<file path="src/rtl/tick_gen_pkg.sv">
// Shared types and default constants for the frame tick generator.
package tick_gen_pkg;

  localparam int unsigned H_LAST_DEF          = 32'd639;
  localparam int unsigned V_LAST_DEF          = 32'd479;
  // 10 ms of key stability at a 25 MHz pixel clock
  localparam int unsigned DEBOUNCE_CYCLES_DEF = 32'd250000;

  typedef enum logic [1:0] {
    RUN       = 2'd0,
    STEP_IDLE = 2'd1,
    STEP_HELD = 2'd2
  } tick_state_e;

  function automatic logic is_step_state(input tick_state_e s);
    return (s != RUN);
  endfunction

endpackage

</file>
<file path="src/rtl/key_debouncer.sv">
// Two-flop synchroniser plus counter debouncer for one push-button.
// press_o pulses for one cycle after the stable level falls 1->0.
module key_debouncer #(
  parameter int unsigned DEBOUNCE_CYCLES = 32'd4,
  parameter logic        RESET_LEVEL     = 1'b1
) (
  input  logic clk,
  input  logic rst_n,
  input  logic key_i,
  output logic stable_o,
  output logic press_o
);

  localparam int unsigned    CNT_W    = $clog2(DEBOUNCE_CYCLES);
  localparam logic [CNT_W-1:0] CNT_LAST = CNT_W'(DEBOUNCE_CYCLES - 32'd1);

  logic             sync1_q, sync1_d;
  logic             sync2_q, sync2_d;
  logic             stable_q, stable_d;
  logic             press_q, press_d;
  logic [CNT_W-1:0] cnt_q, cnt_d;

  // Next-state: accept a new level only after it has differed for DEBOUNCE_CYCLES clocks
  always_comb begin
    sync1_d  = key_i;
    sync2_d  = sync1_q;
    stable_d = stable_q;
    cnt_d    = cnt_q;
    if (sync2_q != stable_q) begin
      if (cnt_q == CNT_LAST) begin
        stable_d = sync2_q;
        cnt_d    = {CNT_W{1'b0}};
      end else begin
        cnt_d    = cnt_q + {{(CNT_W-1){1'b0}}, 1'b1};
      end
    end else begin
      cnt_d = {CNT_W{1'b0}};
    end
    press_d = stable_q & ~stable_d;
  end

  // State registers
  always_ff @(posedge clk or negedge rst_n) begin
    if (!rst_n) begin
      sync1_q  <= RESET_LEVEL;
      sync2_q  <= RESET_LEVEL;
      stable_q <= RESET_LEVEL;
      press_q  <= 1'b0;
      cnt_q    <= {CNT_W{1'b0}};
    end else begin
      sync1_q  <= sync1_d;
      sync2_q  <= sync2_d;
      stable_q <= stable_d;
      press_q  <= press_d;
      cnt_q    <= cnt_d;
    end
  end

  assign stable_o = stable_q;
  assign press_o  = press_q;

endmodule

</file>
<file path="src/rtl/frame_tick_generator.sv">
// Game tick source: one-cycle tick per (frame_div+1) frame events in run mode, per key press in step mode.
// Define FRAME_TICK_AUTOREPEAT_EN to autorepeat a held key after REPEAT_DELAY frame events.
module frame_tick_generator
  import tick_gen_pkg::*;
#(
  parameter int unsigned COORD_W         = 32'd10,
  parameter int unsigned H_LAST          = H_LAST_DEF,
  parameter int unsigned V_LAST          = V_LAST_DEF,
  parameter int unsigned DIV_W           = 32'd4,
  parameter int unsigned DEBOUNCE_CYCLES = DEBOUNCE_CYCLES_DEF,
  parameter int unsigned CNT_W           = 32'd16,
  parameter int unsigned REPEAT_DELAY    = 32'd30
) (
  input  logic               clk,
  input  logic               rst_n,
  input  logic               step_mode_sw,
  input  logic               key_n,
  input  logic               pause,
  input  logic [COORD_W-1:0] pixel_x,
  input  logic [COORD_W-1:0] pixel_y,
  input  logic [DIV_W-1:0]   frame_div,
  output logic               tick,
  output logic [CNT_W-1:0]   tick_count,
  output logic               mode_is_step
);

  if (DEBOUNCE_CYCLES < 32'd2 || REPEAT_DELAY < 32'd1) begin : g_param_guard
    $error("frame_tick_generator: DEBOUNCE_CYCLES must be >= 2 and REPEAT_DELAY >= 1");
  end

  localparam logic [COORD_W-1:0] X_LAST = COORD_W'(H_LAST);
  localparam logic [COORD_W-1:0] Y_LAST = COORD_W'(V_LAST);

  logic              sw_meta_q, sw_sync_q;
  logic              key_stable_s, key_press_s;
  logic              frame_end_s, frame_end_q, frame_event_s;
  logic              mode_change_s, repeat_fire_s;
  tick_state_e       state_q, state_d;
  logic [DIV_W-1:0]  div_q, div_d;
  logic              tick_q, tick_d;
  logic [CNT_W-1:0]  count_q, count_d;
  logic              mode_q, mode_d;

  key_debouncer #(
    .DEBOUNCE_CYCLES (DEBOUNCE_CYCLES),
    .RESET_LEVEL     (1'b1)
  ) u_key_db (
    .clk      (clk),
    .rst_n    (rst_n),
    .key_i    (key_n),
    .stable_o (key_stable_s),
    .press_o  (key_press_s)
  );

  assign frame_end_s   = (pixel_x == X_LAST) && (pixel_y == Y_LAST);
  assign frame_event_s = frame_end_s & ~frame_end_q;

  // Mode FSM next state
  always_comb begin
    state_d = state_q;
    case (state_q)
      RUN: begin
        if (sw_sync_q) state_d = STEP_IDLE;
        else           state_d = RUN;
      end
      STEP_IDLE: begin
        if (!sw_sync_q)       state_d = RUN;
        else if (key_press_s) state_d = STEP_HELD;
        else                  state_d = STEP_IDLE;
      end
      STEP_HELD: begin
        if (!sw_sync_q)        state_d = RUN;
        else if (key_stable_s) state_d = STEP_IDLE;
        else                   state_d = STEP_HELD;
      end
      default: state_d = RUN;
    endcase
    mode_d        = is_step_state(state_d);
    mode_change_s = (is_step_state(state_q) != is_step_state(state_d));
  end

`ifdef FRAME_TICK_AUTOREPEAT_EN
  localparam int unsigned       HOLD_W    = $clog2(REPEAT_DELAY + 32'd1);
  localparam logic [HOLD_W-1:0] HOLD_LAST = HOLD_W'(REPEAT_DELAY);

  logic [HOLD_W-1:0] hold_q, hold_d;

  // Hold counter: counts frame events while the key stays held, saturating at REPEAT_DELAY
  always_comb begin
    hold_d        = hold_q;
    repeat_fire_s = 1'b0;
    if (state_q == STEP_HELD && state_d == STEP_HELD) begin
      if (frame_event_s) begin
        if (hold_q == HOLD_LAST) begin
          repeat_fire_s = 1'b1;
        end else begin
          hold_d = hold_q + {{(HOLD_W-1){1'b0}}, 1'b1};
        end
      end else begin
        hold_d = hold_q;
      end
    end else begin
      hold_d = {HOLD_W{1'b0}};
    end
  end

  // Hold counter register
  always_ff @(posedge clk or negedge rst_n) begin
    if (!rst_n) hold_q <= {HOLD_W{1'b0}};
    else        hold_q <= hold_d;
  end
`else
  assign repeat_fire_s = 1'b0;
`endif

  // Tick and divider: only the current state's source counts, nothing fires on a mode change
  always_comb begin
    div_d  = div_q;
    tick_d = 1'b0;
    if (mode_change_s) begin
      div_d = {DIV_W{1'b0}};
    end else if (pause) begin
      div_d = div_q;
    end else if (state_q == RUN && frame_event_s) begin
      if (div_q >= frame_div) begin
        tick_d = 1'b1;
        div_d  = {DIV_W{1'b0}};
      end else begin
        div_d  = div_q + {{(DIV_W-1){1'b0}}, 1'b1};
      end
    end else if (state_q == STEP_IDLE && key_press_s) begin
      tick_d = 1'b1;
    end else if (repeat_fire_s) begin
      tick_d = 1'b1;
    end else begin
      tick_d = 1'b0;
    end
    if (tick_d) count_d = count_q + {{(CNT_W-1){1'b0}}, 1'b1};
    else        count_d = count_q;
  end

  // State registers; frame_end_q resets high so a pixel parked on the last coordinate cannot fire at release
  always_ff @(posedge clk or negedge rst_n) begin
    if (!rst_n) begin
      sw_meta_q   <= 1'b0;
      sw_sync_q   <= 1'b0;
      frame_end_q <= 1'b1;
      state_q     <= RUN;
      div_q       <= {DIV_W{1'b0}};
      tick_q      <= 1'b0;
      count_q     <= {CNT_W{1'b0}};
      mode_q      <= 1'b0;
    end else begin
      sw_meta_q   <= step_mode_sw;
      sw_sync_q   <= sw_meta_q;
      frame_end_q <= frame_end_s;
      state_q     <= state_d;
      div_q       <= div_d;
      tick_q      <= tick_d;
      count_q     <= count_d;
      mode_q      <= mode_d;
    end
  end

  assign tick         = tick_q;
  assign tick_count   = count_q;
  assign mode_is_step = mode_q;

endmodule

</file>
<file path="config.mk">
export PLATFORM = asap7
export DESIGN_NAME = frame_tick_generator
export DESIGN_NICKNAME = d
export VERILOG_FILES = /design/src/rtl/tick_gen_pkg.sv /design/src/rtl/key_debouncer.sv /design/src/rtl/frame_tick_generator.sv
export SDC_FILE = /design/constraint.sdc
export NUM_CORES = 1
export LEC_CHECK = 0
export ABC_AREA = 0
export BUFFER_PORTS_ARGS = -buffer_cell BUFx2_ASAP7_75t_R
export CORE_AREA = 1 1 12.9 10.2
export CORNER = TC
export CTS_CLUSTER_DIAMETER = 8
export CTS_CLUSTER_SIZE = 28
export DETAILED_ROUTE_END_ITERATION = 8
export DIE_AREA = 0 0 13.9 11.2
export GPL_ROUTABILITY_DRIVEN = 0
export SYNTH_ARGS = -nofsm -noshare
export SYNTH_HDL_FRONTEND = slang
export SYNTH_SLANG_ARGS = --single-unit
</file>
<file path="constraint.sdc">
# times in ps, capacitances in fF
create_clock -name clk -period 355 [get_ports clk]
set_input_delay 71 -clock clk [delete_from_list [all_inputs] [get_ports clk]]
set_output_delay 71 -clock clk [all_outputs]
set_load 1 [all_outputs]
</file>
==> impl.org, run 1 <==
** Setup path
- Endpoint of the lowest-slack register-to-register path :: u_key_db.cnt_q[16]
- Worst setup path startpoint :: u_key_db.cnt_q[2]
- Required arrival time at the worst endpoint :: 396 ps
- Along the worst path, the maximum fanout reaches 7.
- Critical setup path kind :: reg2reg
- Counting cells, the worst reg-to-reg path comes to 6.
- STA classifies the critical path startpoint as a flop.
- Data arrival time at the worst-slack endpoint :: 381 ps
- Endpoint of the worst setup timing path :: u_key_db.cnt_q[16]
- The worst register-to-register path has a setup slack of 16 ps.
- The worst setup path is captured at a flop.
- Crit Reg-Reg Startpoint :: u_key_db.cnt_q[2]

** Synth
- Ranked by total cell area, the synthesized netlist is headed by DFFASRHQNx1_ASAP7_75t_R, AND3x1_ASAP7_75t_R, XNOR2x2_ASAP7_75t_R, INVx1_ASAP7_75t_R, NAND2x1_ASAP7_75t_R.
- For this run, the number of Yosys warnings is 1.
- Number of cells produced by synthesis :: 242
- Average footprint of a synthesized cell :: 0.150 sq um
- The synthesized netlist occupies a cell area of 36.4 sq um.
- Cell variety after synth :: 29
- Area share of the largest cell type after synthesis :: 0.511
- Of all cell types, the one taking the most synthesized area is DFFASRHQNx1_ASAP7_75t_R.
- Sequential cell area fraction in the yosys report :: 0.511
- By count the netlist is led by DFFASRHQNx1_ASAP7_75t_R, INVx1_ASAP7_75t_R, AND3x1_ASAP7_75t_R.
- Among all flip-flop cells after synthesis, the most frequent one is DFFASRHQNx1_ASAP7_75t_R.
- Flip-flop and latch count after synthesis :: 49
- Library cell with the highest instance count after synthesis :: DFFASRHQNx1_ASAP7_75t_R
- Proportion of register bits with asynchronous set or reset after synthesis :: 1.00

** Timing
- Final-report max-slew violation count :: 0
- The clock arrives with 4.22 ps of skew.
- Final sum of negative setup slack :: 0 ps
- Derived from the worst setup path, the maximum achievable clock frequency is 2.95 GHz.
- Headroom to the max-slew limit :: 0.436
- Setup slack on the critical path of the routed design comes to 15.6 ps.
- Final hold viol count :: 0
- Setup violations remaining at the end of the flow were counted as 0.
- Portion of the clock cycle consumed by the worst path in the final layout :: 0.956
- Setup repair after global routing missed its margin :: no
- Post-route minimum period :: 339 ps
- Worst slew pin tran :: 181 ps

** Layout
- The finished cells cover 45.0 sq um.
- Layout area overhead :: 23.7%
- Number of antenna repair diodes :: 0
- Total area of multi-input combinational cells :: 15.6 sq um
- Final layout net count :: 375
- In the final layout, flip-flops and latches occupy 18.6 sq um.
- In the final layout, the share of cells above drive strength 1 is 0.303.
- The finished layout holds 413 standard cells, fillers aside.
- Fill cells in the final layout number 534.

** Routing
- Summed over all layers, the routed wires come to 625 um.
- After detailed routing, the number of vias per cell comes to 5.92.
- Across all layers, the routed design uses 2444 vias.
- Length of the first detailed-routing pass in iterations :: 2
- The detailed router finished its first iteration with 106 violations.
- In this run the remaining antenna-violating nets after routing total 0.
- DR WL/cell :: 1.51 um
- In the routed design, unresolved DRC markers number 0.

** Floorplanning
- Total Die Area :: 156 sq um
- For this configuration, the core starts out at a cell density of 0.345.
- The die is 13.9 um wide.
- In this run the core area contains 33 standard-cell rows.
- Die Span Y :: 11.2 um
- The floorplan step defined a core boundary enclosing 105 sq um.
- Top Ports :: 47

** Clock tree
- Worst skew pair latency :: 58 ps
- After clock tree synthesis, the setup repair step added 0 buffers.
- H-tree depth :: 2
- CTS saw 49 sinks.
- TritonCTS built the clock tree.
- Number of buffers between clock root and the deepest sink :: 2
- After clock tree synthesis, the repair step resized 0 gates.
- For this design, the CTS-stage hold fixing added 0 buffers.
- In this run the clock root is driven by a BUFx4_ASAP7_75t_R.
- TritonCTS created 5 clock buffers.
- After clock tree synthesis, the clock-pin slew on the worst setup and hold paths is 27 ps.

** Outcome
- The run finished with clean final reports.

** Global route
- Entering global routing, the biggest net connects 38 pins.
- For this run, the total global-route usage over all layers was measured as 0.0519.
- The via count of the first global-routing pass was 2312.
- Sum of overflow across all layers after global routing :: 0
- Wire length of the first global-routing pass :: 1.05 mm

** Power and ir drop
- Power density normalized to cell area :: 5110 nW/um^2
- For this design the static power due to leakage is 32.8 nW.
- Peak supply drop :: 1.76 mV

** Placement
- Counting tap cells, the placed design contains a total of 405 instances.
- Timing analysis after detailed placement gives a worst setup slack of 19.1 ps.
- Placed wire-length estimate :: 480 um
- Port Buffer Count :: 46
- Placed cell areas :: 44.1 sq um

** Hold path
- The tightest min-delay check is of the in2reg type.

** Job
- The tool flagged a number of max-cap violations equal to 0.
==> metrics by stage <==
step / hold slack, ps / total power [mW] / utilization
final: 10.3 / 0.230 / 0.427
after detailed placement: 46.9 / 0.141 / 0.419
after global routing: 7.01 / 0.239 / 0.427
after floorplan: 44.3 / 0.130 / -
after global placement: 47.0 / 0.141 / 0.419
after CTS: 8.34 / 0.233 / 0.427
==> state kept, by name, summed over array words and instances, names as in the netlist <==
register           flops
mode_is_step           1
u_key_db.sync2_q       1
u_key_db.cnt_q        18
div_q                  4
sw_meta_q              1
u_key_db.press_o       1
sw_sync_q              1
u_key_db.sync1_q       1
tick                   1
state_q                2
frame_end_q            1
tick_count            16
u_key_db.stable_o      1
==> routing by layer <==
layer / part of all wire / routed length [um] / vias to the layer above / track usage
M7: 0 / 0 / - / 0
M6: 0 / 0 / 0 / 0
M5: 0.027 / 17 / 0 / 0.0159
M4: 0.085 / 53 / 16 / 0.0226
M3: 0.42 / 265 / 104 / 0.0879
M2: 0.46 / 287 / 1352 / 0.130
M1: - / - / 972 / -
==> worst min path at each step <==
stage | end | cells after the start | from | slack [ps]
after global routing | sw_meta_q | 1 | step_mode_sw | 7
final | u_key_db.sync1_q | 1 | key_n | 10
after CTS | sw_meta_q | 1 | step_mode_sw | 8
after global placement | u_key_db.sync2_q | 1 | u_key_db.sync1_q | 47
after floorplan | frame_end_q | 0 | rst_n | 44
after detailed placement | sw_sync_q | 1 | sw_meta_q | 47
==> cell type report <==
class,count,share of cell area
tap,66,0.0428
clock inverter,2,0.00324
timing repair buffer,55,0.0933
clock buffer,6,0.0159
sequential,49,0.413
multi-input combinational,148,0.347
tie,49,0.0476
inverter,38,0.0369
==> critical path: stages, from the launching register on <==
cell                     delay [ps]
DFFASRHQNx1_ASAP7_75t_R          73
OR5x1_ASAP7_75t_R                56
OR5x1_ASAP7_75t_R                63
OR3x2_ASAP7_75t_R                53
OR3x1_ASAP7_75t_R                38
NAND2x1_ASAP7_75t_R              12
OA211x2_ASAP7_75t_R              27
==> power breakdown <==
part / internal (mW) / total [mW] / switching, mW
clock network: 0.0398 / 0.0926 / 0.0528
registers: 0.110 / 0.111 / 0.00144
logic: 0.0105 / 0.0260 / 0.0155
total: 0.160 / 0.230 / 0.0698
==> layout by cell type, fill, tap and decap left out, types with 2 or more instances in the layout <==
master	count
NAND2x1_ASAP7_75t_R	16
INVx1_ASAP7_75t_R	38
OAI21x1_ASAP7_75t_R	7
XOR2x2_ASAP7_75t_R	3
AND2x2_ASAP7_75t_R	9
OR5x1_ASAP7_75t_R	3
XNOR2x2_ASAP7_75t_R	15
INVx3_ASAP7_75t_R	2
OR4x1_ASAP7_75t_R	2
BUFx2_ASAP7_75t_R	46
OR3x1_ASAP7_75t_R	8
OA211x2_ASAP7_75t_R	3
OR2x2_ASAP7_75t_R	5
DFFASRHQNx1_ASAP7_75t_R	49
OA21x2_ASAP7_75t_R	4
NOR2x1_ASAP7_75t_R	9
TIEHIx1_ASAP7_75t_R	49
AND5x1_ASAP7_75t_R	7
AOI21x1_ASAP7_75t_R	3
BUFx4_ASAP7_75t_R	5
BUFx3_ASAP7_75t_R	8
AND3x1_ASAP7_75t_R	29
AO21x1_ASAP7_75t_R	6
AND4x1_ASAP7_75t_R	12
==> cells by family after synthesis <==
family          after synthesis  share of synthesized area
compound gates               27                     0.0846
xor+xnor                     18                     0.0794
buf+inv                      44                     0.0581
flops                        49                      0.511
other cells                   1                    0.00120
simple gates                103                      0.266
Note: power is estimated with default switching activity, not from simulation.
==> inputs of run 2 (changes only) <==
Settings changed: RECOVER_POWER from default to 50.
==> run 2 against run 1 <==
- fmax unchanged
- via count increased by 0.20%
- clock power about the same
- hold slack unchanged
- core utilization about the same
- largest power group unchanged
- highest routed layer unchanged
==> impl.org, run 2 (synthesis gave the netlist of run 1 again) <==
** Outcome
- Outcome: complete, no violations (unchanged).

** Floorplanning
- The I/O pin total came to 47 (unchanged).
- The die area is 156 sq um (unchanged).
- Die width :: 13.9 um (unchanged)
- Die Span Y :: 11.2 um (unchanged)
- The number of placement rows was 33 (unchanged).
- Placeable core area :: 105 sq um (unchanged)
- The initial core utilization came to 0.345 (unchanged).

** Timing
- The maximum clock frequency came to 2.95 GHz (unchanged).
- Setup repair after global routing missed its margin: no (unchanged).
- Worst slew pin tran :: 180 ps (was 181 ps)
- The clock skew after layout was 4.22 ps (about the same).
- Final-report max-slew violation count :: 0 (unchanged)
- The hold violation total from the final report came to 0 (unchanged).
- The total negative setup slack was 0 ps (unchanged).
- The worst hold-check slack was 10.3 ps (unchanged).
- Headroom to the max-slew limit :: 0.437 (was 0.436)
- Post-route minimum period :: 339 ps (about the same)
- Portion of the clock cycle consumed by the worst path in the final layout :: 0.956 (about the same)
- Count of endpoints failing setup in the final report :: 0 (unchanged)

** Layout
- The number of inserted filler cells in the final layout is 535 (was 534).
- The area of combinational cells with multiple inputs was 15.6 sq um (unchanged).
- Register ranked first by flip-flop count :: u_key_db.cnt_q (unchanged)
- Final standard cell count with taps included and fillers excluded :: 413 (unchanged)
- The area added between synthesis and finish was 23.7% (about the same).
- Fraction of layout cells with a size suffix above 1 :: 0.303 (unchanged)
- The post-route core utilization came to 0.427 (about the same).
- The area occupied by registers came to 18.6 sq um (unchanged).
- The number of flip-flops under the largest register name came to 18 (unchanged).
- Commonest non-fill, non-tap cells in the layout: DFFASRHQNx1_ASAP7_75t_R, TIEHIx1_ASAP7_75t_R, BUFx2_ASAP7_75t_R (unchanged).
- The number of nets in the layout is 375 (unchanged).
- Number of antenna repair diodes :: 0 (unchanged)

** Clock tree
- The setup fix buffers added after clock tree synthesis came to 0 (unchanged).
- The clock tree root buffer cell is BUFx4_ASAP7_75t_R (unchanged).
- The number of clock buffers inserted by TritonCTS is 5 (unchanged).
- TritonCTS clock tree :: built (unchanged)
- Number of buffers inserted by hold repair at cts :: 0 (unchanged)
- Number of buffers between clock root and the deepest sink :: 2 (unchanged)
- Count of clock tree sinks :: 49 (unchanged)
- Clock-pin slew on the worst setup and hold paths :: 27 ps (about the same)
- H-tree depth :: 2 (unchanged)
- Worst skew pair latency :: 58 ps (about the same)
- Post-cts sizing count :: 0 (unchanged)

** Global route
- Vias in the first global route :: 2312 (unchanged)
- The first-pass GRT wire length was 1.05 mm (unchanged).
- The total global routing track utilization is 0.0519 (unchanged).
- The largest net degree at the start of global routing came to 38 (unchanged).
- The final global-route overflow total is 0 (unchanged).

** Placement
- Total placed cells including tap cells :: 405 (unchanged)
- The number of buffers added on ports came to 46 (unchanged).
- The sum of net half-perimeters after detailed placement is 480 um (unchanged).

** Routing
- Max layer used :: M5 (unchanged)
- Routed length on M3 :: 266 um (was 265 um)
- Count of routing violations after the opening detailed-route iteration :: 107 (was 106)
- The total routed wirelength was 625 um (unchanged).
- The final routed DRC violation total was 0 (unchanged).
- The number of optimization iterations in the first detailed-route pass came to 2 (unchanged).
- The detailed-route vias per instance is 5.93 (was 5.92).
- Total number of vias :: 2449 (was 2444)
- The M4 routed wirelength was 54 um (was 53 um).
- Routed M2 length :: 287 um (unchanged)
- DR WL/cell :: 1.51 um (unchanged)
- The post-detailed-route count of antenna-violating nets is 0 (unchanged).

** Job
- The count of max-cap constraint violations is 0 (unchanged).

** Setup path
- Data arrival time at the worst-slack endpoint :: 381 ps (about the same)
- The required time of the worst setup path is 396 ps (about the same).
- Slowest cell on crit path :: DFFASRHQNx1_ASAP7_75t_R (unchanged)
- CP max stage delay :: 73 ps (about the same)
- Maximum fanout count along the critical path :: 7 (unchanged)
- Cell type with the highest occurrence count on the critical path :: OR5x1_ASAP7_75t_R (unchanged)
- The kind of start point of the critical path is a flop (unchanged).
- Critical setup path kind :: reg2reg (unchanged)
- The kind of end point of the critical path is a flop (unchanged).
- Ordered cell list for the critical path :: OR5x1, OR5x1, OR3x2, OR3x1, NAND2x1, OA211x2 (unchanged)
- The worst reg-to-reg setup slack is 16 ps (about the same).

** Hold path
- The type of the worst min-delay path was in2reg (unchanged).

** Power and ir drop
- Peak supply drop :: 1.76 mV (about the same)
- The power per cell area was 5110 nW/um^2 (about the same).
- The post-layout total power is 0.230 mW (about the same).
- The leakage power figure is 32.8 nW (about the same).
-- run 2: cell count changes in the layout (fill, tap and decap cells not counted) --
cell / before / now
BUFx2_ASAP7_75t_R: 46 / 47
BUFx3_ASAP7_75t_R: 8 / 7
-- run 2: critical path, delay by kind of cell, from the launching register on --
kind             cells  cell delay, ps
AO/OA/AOI/OAI        1              27
flip-flops           1              73
AND/OR/NAND/NOR      5             222
-- run 2: where the power goes --
part	total (mW)	internal, mW	switching, mW	leakage, nW
clock network	0.0926	0.0398	0.0528	1.06
registers	0.111	0.110	0.00144	8.10
logic	0.0259	0.0104	0.0155	23.6
total	0.230	0.160	0.0698	32.8
-- run 2: layer usage --
layer | global-route usage | vias up
M1 | - | 972
M2 | 0.130 | 1355
M3 | 0.0879 | 106
M4 | 0.0226 | 16
M5 | 0.0159 | 0
M6 | 0 | 0
M7 | 0 | -
-- run 2: area by class of cell --
cell class | count | area share
flip-flops and latches | 49 | 0.413
multi-input cells | 148 | 0.347
repair buffers | 55 | 0.0930
tie cells | 49 | 0.0476
well taps | 66 | 0.0428
inverters | 38 | 0.0370
clock buffers | 6 | 0.0159
clock inverters | 2 | 0.00324
-- run 2: path summary, 6_finish.rpt --
| check | end | cells past startpoint | from |
|---|---|---|---|
| max in group asynchronous | u_key_db.cnt_q[7] | 2 | rst_n |
| min in group asynchronous | sw_meta_q | 1 | rst_n |
| hold / removal | u_key_db.sync1_q | 1 | key_n |
| setup reg to reg | u_key_db.cnt_q[16] | 6 | u_key_db.cnt_q[2] |
| hold reg to reg | u_key_db.sync2_q | 1 | u_key_db.sync1_q |
| setup / recovery | u_key_db.cnt_q[16] | 6 | u_key_db.cnt_q[2] |
-- run 2: through the flow --
step           cell area (sq um)  setup slack, ps
4_1_cts                     45.0             17.7
6_report                    45.0             15.6
2_1_floorplan               38.5             8.91
5_1_grt                     45.0             10.3
3_3_place_gp                44.1             21.1
3_5_place_dp                44.1             19.1
==> inputs of run 3 (changes only) <==
Settings changed: CORE_AREA 1 1 12.9 10.2 to 1 1 13.1 10.3, DIE_AREA 0 0 13.9 11.2 to 0 0 14.1 11.3, SYNTH_HIERARCHICAL from default to 1, SYNTH_MINIMUM_KEEP_SIZE from default to 0.
==> run 3 against run 2 <==
- setup slack lost 1.9 ps
- sequential share of layout area shrank 1.5 points
- clock power grew 4.0%
- sequential cell count is the same
- combinational power shrank 3%
- critical path depth is the same
- largest power group unchanged
- highest routed layer unchanged
==> impl.org, run 3 <==
** Outcome
- Outcome :: complete, no violations (unchanged)

** Global route
- M4 track demand over resource :: 0.0190 (was 0.0226)
- The total global routing track utilization is 0.0504 (was 0.0519).
- GRT Max-Usage Layer :: M2 (unchanged)
- The largest net degree at the start of global routing is 37 (was 38).
- Global-route M3 utilization :: 0.0986 (was 0.0879)
- Vias in the first global route :: 2473 (was 2312)
- The M2 usage in global routing came to 0.114 (was 0.130).
- Wire length of the first global-routing pass :: 1.06 mm (was 1.05 mm)
- The final global-route overflow total is 0 (unchanged).

** Routing
- The detailed-route vias per instance came to 6.24 (was 5.93).
- The average wire per cell in the routed design came to 1.55 um (was 1.51 um).
- The via total after detailed routing is 2647 (was 2449).
- Routed WL :: 659 um (was 625 um)
- Routed Antenna Nets :: 0 (unchanged)
- Count of routing violations after the opening detailed-route iteration :: 69 (was 107)
- Count of unresolved DRC violations after routing :: 0 (unchanged)
- The number of optimization iterations in the first detailed-route pass came to 4 (was 2).

** Clock tree
- The total clock sinks is 49 (unchanged).
- The clock tree from TritonCTS is built (unchanged).
- Clock-pin slew on the worst setup and hold paths :: 28 ps (was 27 ps)
- Root Buffer :: BUFx4_ASAP7_75t_R (unchanged)
- Number of buffers between clock root and the deepest sink :: 2 (unchanged)
- Worst skew pair latency :: 61 ps (was 58 ps)
- The number of clock buffers inserted by TritonCTS was 5 (unchanged).
- The depth of the CTS H-tree is 2 (unchanged).

** Setup path
- Ordered cell list for the critical path: OR5x1, OR3x1, OR4x1, OR4x1, OR5x1, XNOR2x1 (was OR5x1, OR5x1, OR3x2, OR3x1, NAND2x1, OA211x2).
- The data arrival time of the critical path was 385 ps (was 381 ps).
- The launching instance or port of the critical path was tick_count[3] (was u_key_db.cnt_q[2]).
- Critical setup path kind :: reg2reg (unchanged)
- Reg2Reg Depth :: 6 (unchanged)
- Critical path endpoint category :: flop (unchanged)
- Required arrival time at the worst endpoint :: 399 ps (was 396 ps)
- The kind of start point of the critical path is a flop (unchanged).
- The reg-to-reg endpoint is tick_count[15] (was u_key_db.cnt_q[16]).
- Count of buffer and inverter cells on the critical path :: 0 (unchanged)
- The library cell contributing the largest single delay on the critical path is DFFASRHQNx1_ASAP7_75t_R (unchanged).
- Maximum fanout count along the critical path :: 4 (was 7)
- The longest individual stage delay on the worst path is 70 ps (was 73 ps).
- The worst reg-to-reg setup slack came to 14 ps (was 16 ps).
- Crit Reg-Reg Startpoint :: tick_count[3] (was u_key_db.cnt_q[2])
- The family with the most delay on the worst path is simple AND/OR/NAND/NOR gates (unchanged).

** Synth
- Proportion of register bits with asynchronous set or reset after synthesis :: 1.00 (unchanged)
- Cell variety after synth :: 32 (was 29)
- Fraction of the mapped netlist area in compound gates :: 0.0877 (was 0.0846)
- Area share of and/or/nand/nor cells after synthesis :: 0.274 (was 0.266)
- Top cell type by total area after synthesis :: DFFASRHQNx1_ASAP7_75t_R (unchanged)
- The most frequently used flop master after synthesis is DFFASRHQNx1_ASAP7_75t_R (unchanged).
- Largest family of logic cells by synthesized area :: simple AND/OR/NAND/NOR gates (unchanged)
- Sequential cell area fraction in the yosys report :: 0.492 (was 0.511)
- Post-synthesis share of cell area spent on xor and xnor gates :: 0.0901 (was 0.0794)
- Most common library cells after synthesis :: DFFASRHQNx1_ASAP7_75t_R, INVx1_ASAP7_75t_R, OR3x1_ASAP7_75t_R (was DFFASRHQNx1_ASAP7_75t_R, INVx1_ASAP7_75t_R, AND3x1_ASAP7_75t_R)
- Adder-Cell Fraction of Synth Area :: 0 (unchanged)
- Post-synthesis cell area :: 37.7 sq um (was 36.4 sq um)
- The number of standard cells after synthesis is 249 (was 242).
- Area share of the largest cell type after synthesis :: 0.492 (was 0.511)
- The post-synthesis register bit count came to 49 (unchanged).
- Top cells by area in the synthesized netlist :: DFFASRHQNx1_ASAP7_75t_R, XNOR2x2_ASAP7_75t_R, OR3x1_ASAP7_75t_R, INVx1_ASAP7_75t_R, OR4x1_ASAP7_75t_R (was DFFASRHQNx1_ASAP7_75t_R, AND3x1_ASAP7_75t_R, XNOR2x2_ASAP7_75t_R, INVx1_ASAP7_75t_R, NAND2x1_ASAP7_75t_R)
- Warning count from the yosys run :: 33 (was 1)
- Average footprint of a synthesized cell :: 0.151 sq um (was 0.150 sq um)
- Library cell with the highest instance count after synthesis :: DFFASRHQNx1_ASAP7_75t_R (unchanged)

** Timing
- The clock skew after layout is 6.26 ps (was 4.22 ps).
- The actual slew at the worst max-slew pin was 179 ps (was 180 ps).
- Count of endpoints failing setup in the final report :: 0 (unchanged)
- Final-report max-slew violation count :: 0 (unchanged)
- Final sum of negative setup slack :: 0 ps (unchanged)
- The worst hold-check slack came to 10.0 ps (was 10.3 ps).
- Setup repair after global routing missed its margin :: no (unchanged)
- Final setup margin :: 13.7 ps (was 15.6 ps)
- The max-slew headroom at the worst pin came to 0.441 (was 0.437).
- Post-route minimum period :: 341 ps (was 339 ps)
- The hold violation total from the final report is 0 (unchanged).
- Portion of the clock cycle consumed by the worst path in the final layout :: 0.961 (was 0.956)
- The maximum clock frequency was 2.93 GHz (was 2.95 GHz).

** Floorplanning
- Placement row count :: 34 (was 33)
- The initial core utilization was 0.341 (was 0.345).
- The I/O pin total is 47 (unchanged).
- The die boundary height came to 11.3 um (was 11.2 um).
- Placeable core area :: 111 sq um (was 105 sq um)
- Total Die Area :: 159 sq um (was 156 sq um)
- Die width :: 14.1 um (was 13.9 um)

** Layout
- Share of the core filled with cells :: 0.422 (was 0.427)
- Fraction of layout cells with a size suffix above 1 :: 0.306 (was 0.303)
- Final standard cell count with taps included and fillers excluded :: 424 (was 413)
- The diode insertion count for antenna repair came to 0 (unchanged).
- Commonest non-fill, non-tap cells in the layout :: DFFASRHQNx1_ASAP7_75t_R, TIEHIx1_ASAP7_75t_R, BUFx2_ASAP7_75t_R (unchanged)
- Register ranked first by flip-flop count :: u_key_db/cnt_q (was u_key_db.cnt_q)
- Layout area overhead :: 23.7% (about the same)
- The number of nets in the layout is 384 (was 375).
- The final cell area excluding filler cells is 46.6 sq um (was 45.0 sq um).
- The number of flip-flops under the largest register name was 18 (unchanged).

** Power and ir drop
- The leakage power figure is 33.8 nW (was 32.8 nW).
- Peak supply drop :: 1.92 mV (was 1.76 mV)
- Power density normalized to cell area :: 4700 nW/um^2 (was 5110 nW/um^2)
- The post-layout total power is 0.219 mW (was 0.230 mW).

** Hold path
- The type of the worst min-delay path was in2reg (unchanged).
- Endpoint of the worst hold-timing path :: sw_meta_q (was u_key_db.sync1_q)
- Worst min-delay path startpoint :: step_mode_sw (was key_n)
- Instance count along the most critical hold path :: 1 (unchanged)

** Placement
- Placed wire-length estimate :: 498 um (was 480 um)
- The number of buffers added on ports came to 46 (unchanged).
- The placed cell area is 45.7 sq um (was 44.1 sq um).
- Dpl ws :: 5.82 ps (was 19.1 ps)
- Total placed cells including tap cells :: 415 (was 405)

** Job
- Max-capacitance violation count :: 0 (unchanged)
[run 3: report_power, final]
part	total, mW	internal, mW	switching (mW)
sequential	0.0979	0.0962	0.00165
clock	0.0963	0.0422	0.0540
combinational	0.0251	0.00988	0.0152
[run 3: worst max path at each step]
| stage | slack [ps] | cells past startpoint | to |
|---|---|---|---|
| global placement | 9 | 8 | tick_count[3] |
| CTS | 9 | 6 | tick_count[15] |
| floorplan | 7 | 6 | tick_count[15] |
| finish | 14 | 6 | tick_count[15] |
| global route | 3 | 6 | tick_count[15] |
| detailed placement | 6 | 8 | tick_count[3] |
[run 3: final cells by class]
cell class              instances  area (sq um)
clock inverters                 1         0.117
multi-input cells             157          17.0
fillers                       560          63.9
well taps                      68          1.98
flip-flops and latches         49          18.6
inverters                      36          1.57
tie cells                      49          2.14
repair buffers                 57          4.42
clock buffers                   7         0.787
[run 3: cells by family (layout without fill, tap and decap cells)]
family          after synthesis  in the layout
simple gates                108            108
flops                        49             49
buf+inv                      41            101
compound gates               28             28
xor+xnor                     21             21
other cells                   2             49
[run 3: routing by layer]
metal / vias up / wire, um
M1: 1020 / -
M2: 1474 / 268
M3: 118 / 315
M4: 35 / 47
M5: 0 / 28
M6: 0 / 0
M7: - / 0
[run 3: timing repair]
action | in CTS | in global routing
hold endpoints to repair | 0 | 0
setup buffers | 0 | 1
setup endpoints to repair | 0 | 1
hold buffers | 0 | 0
resized for setup | 0 | 0
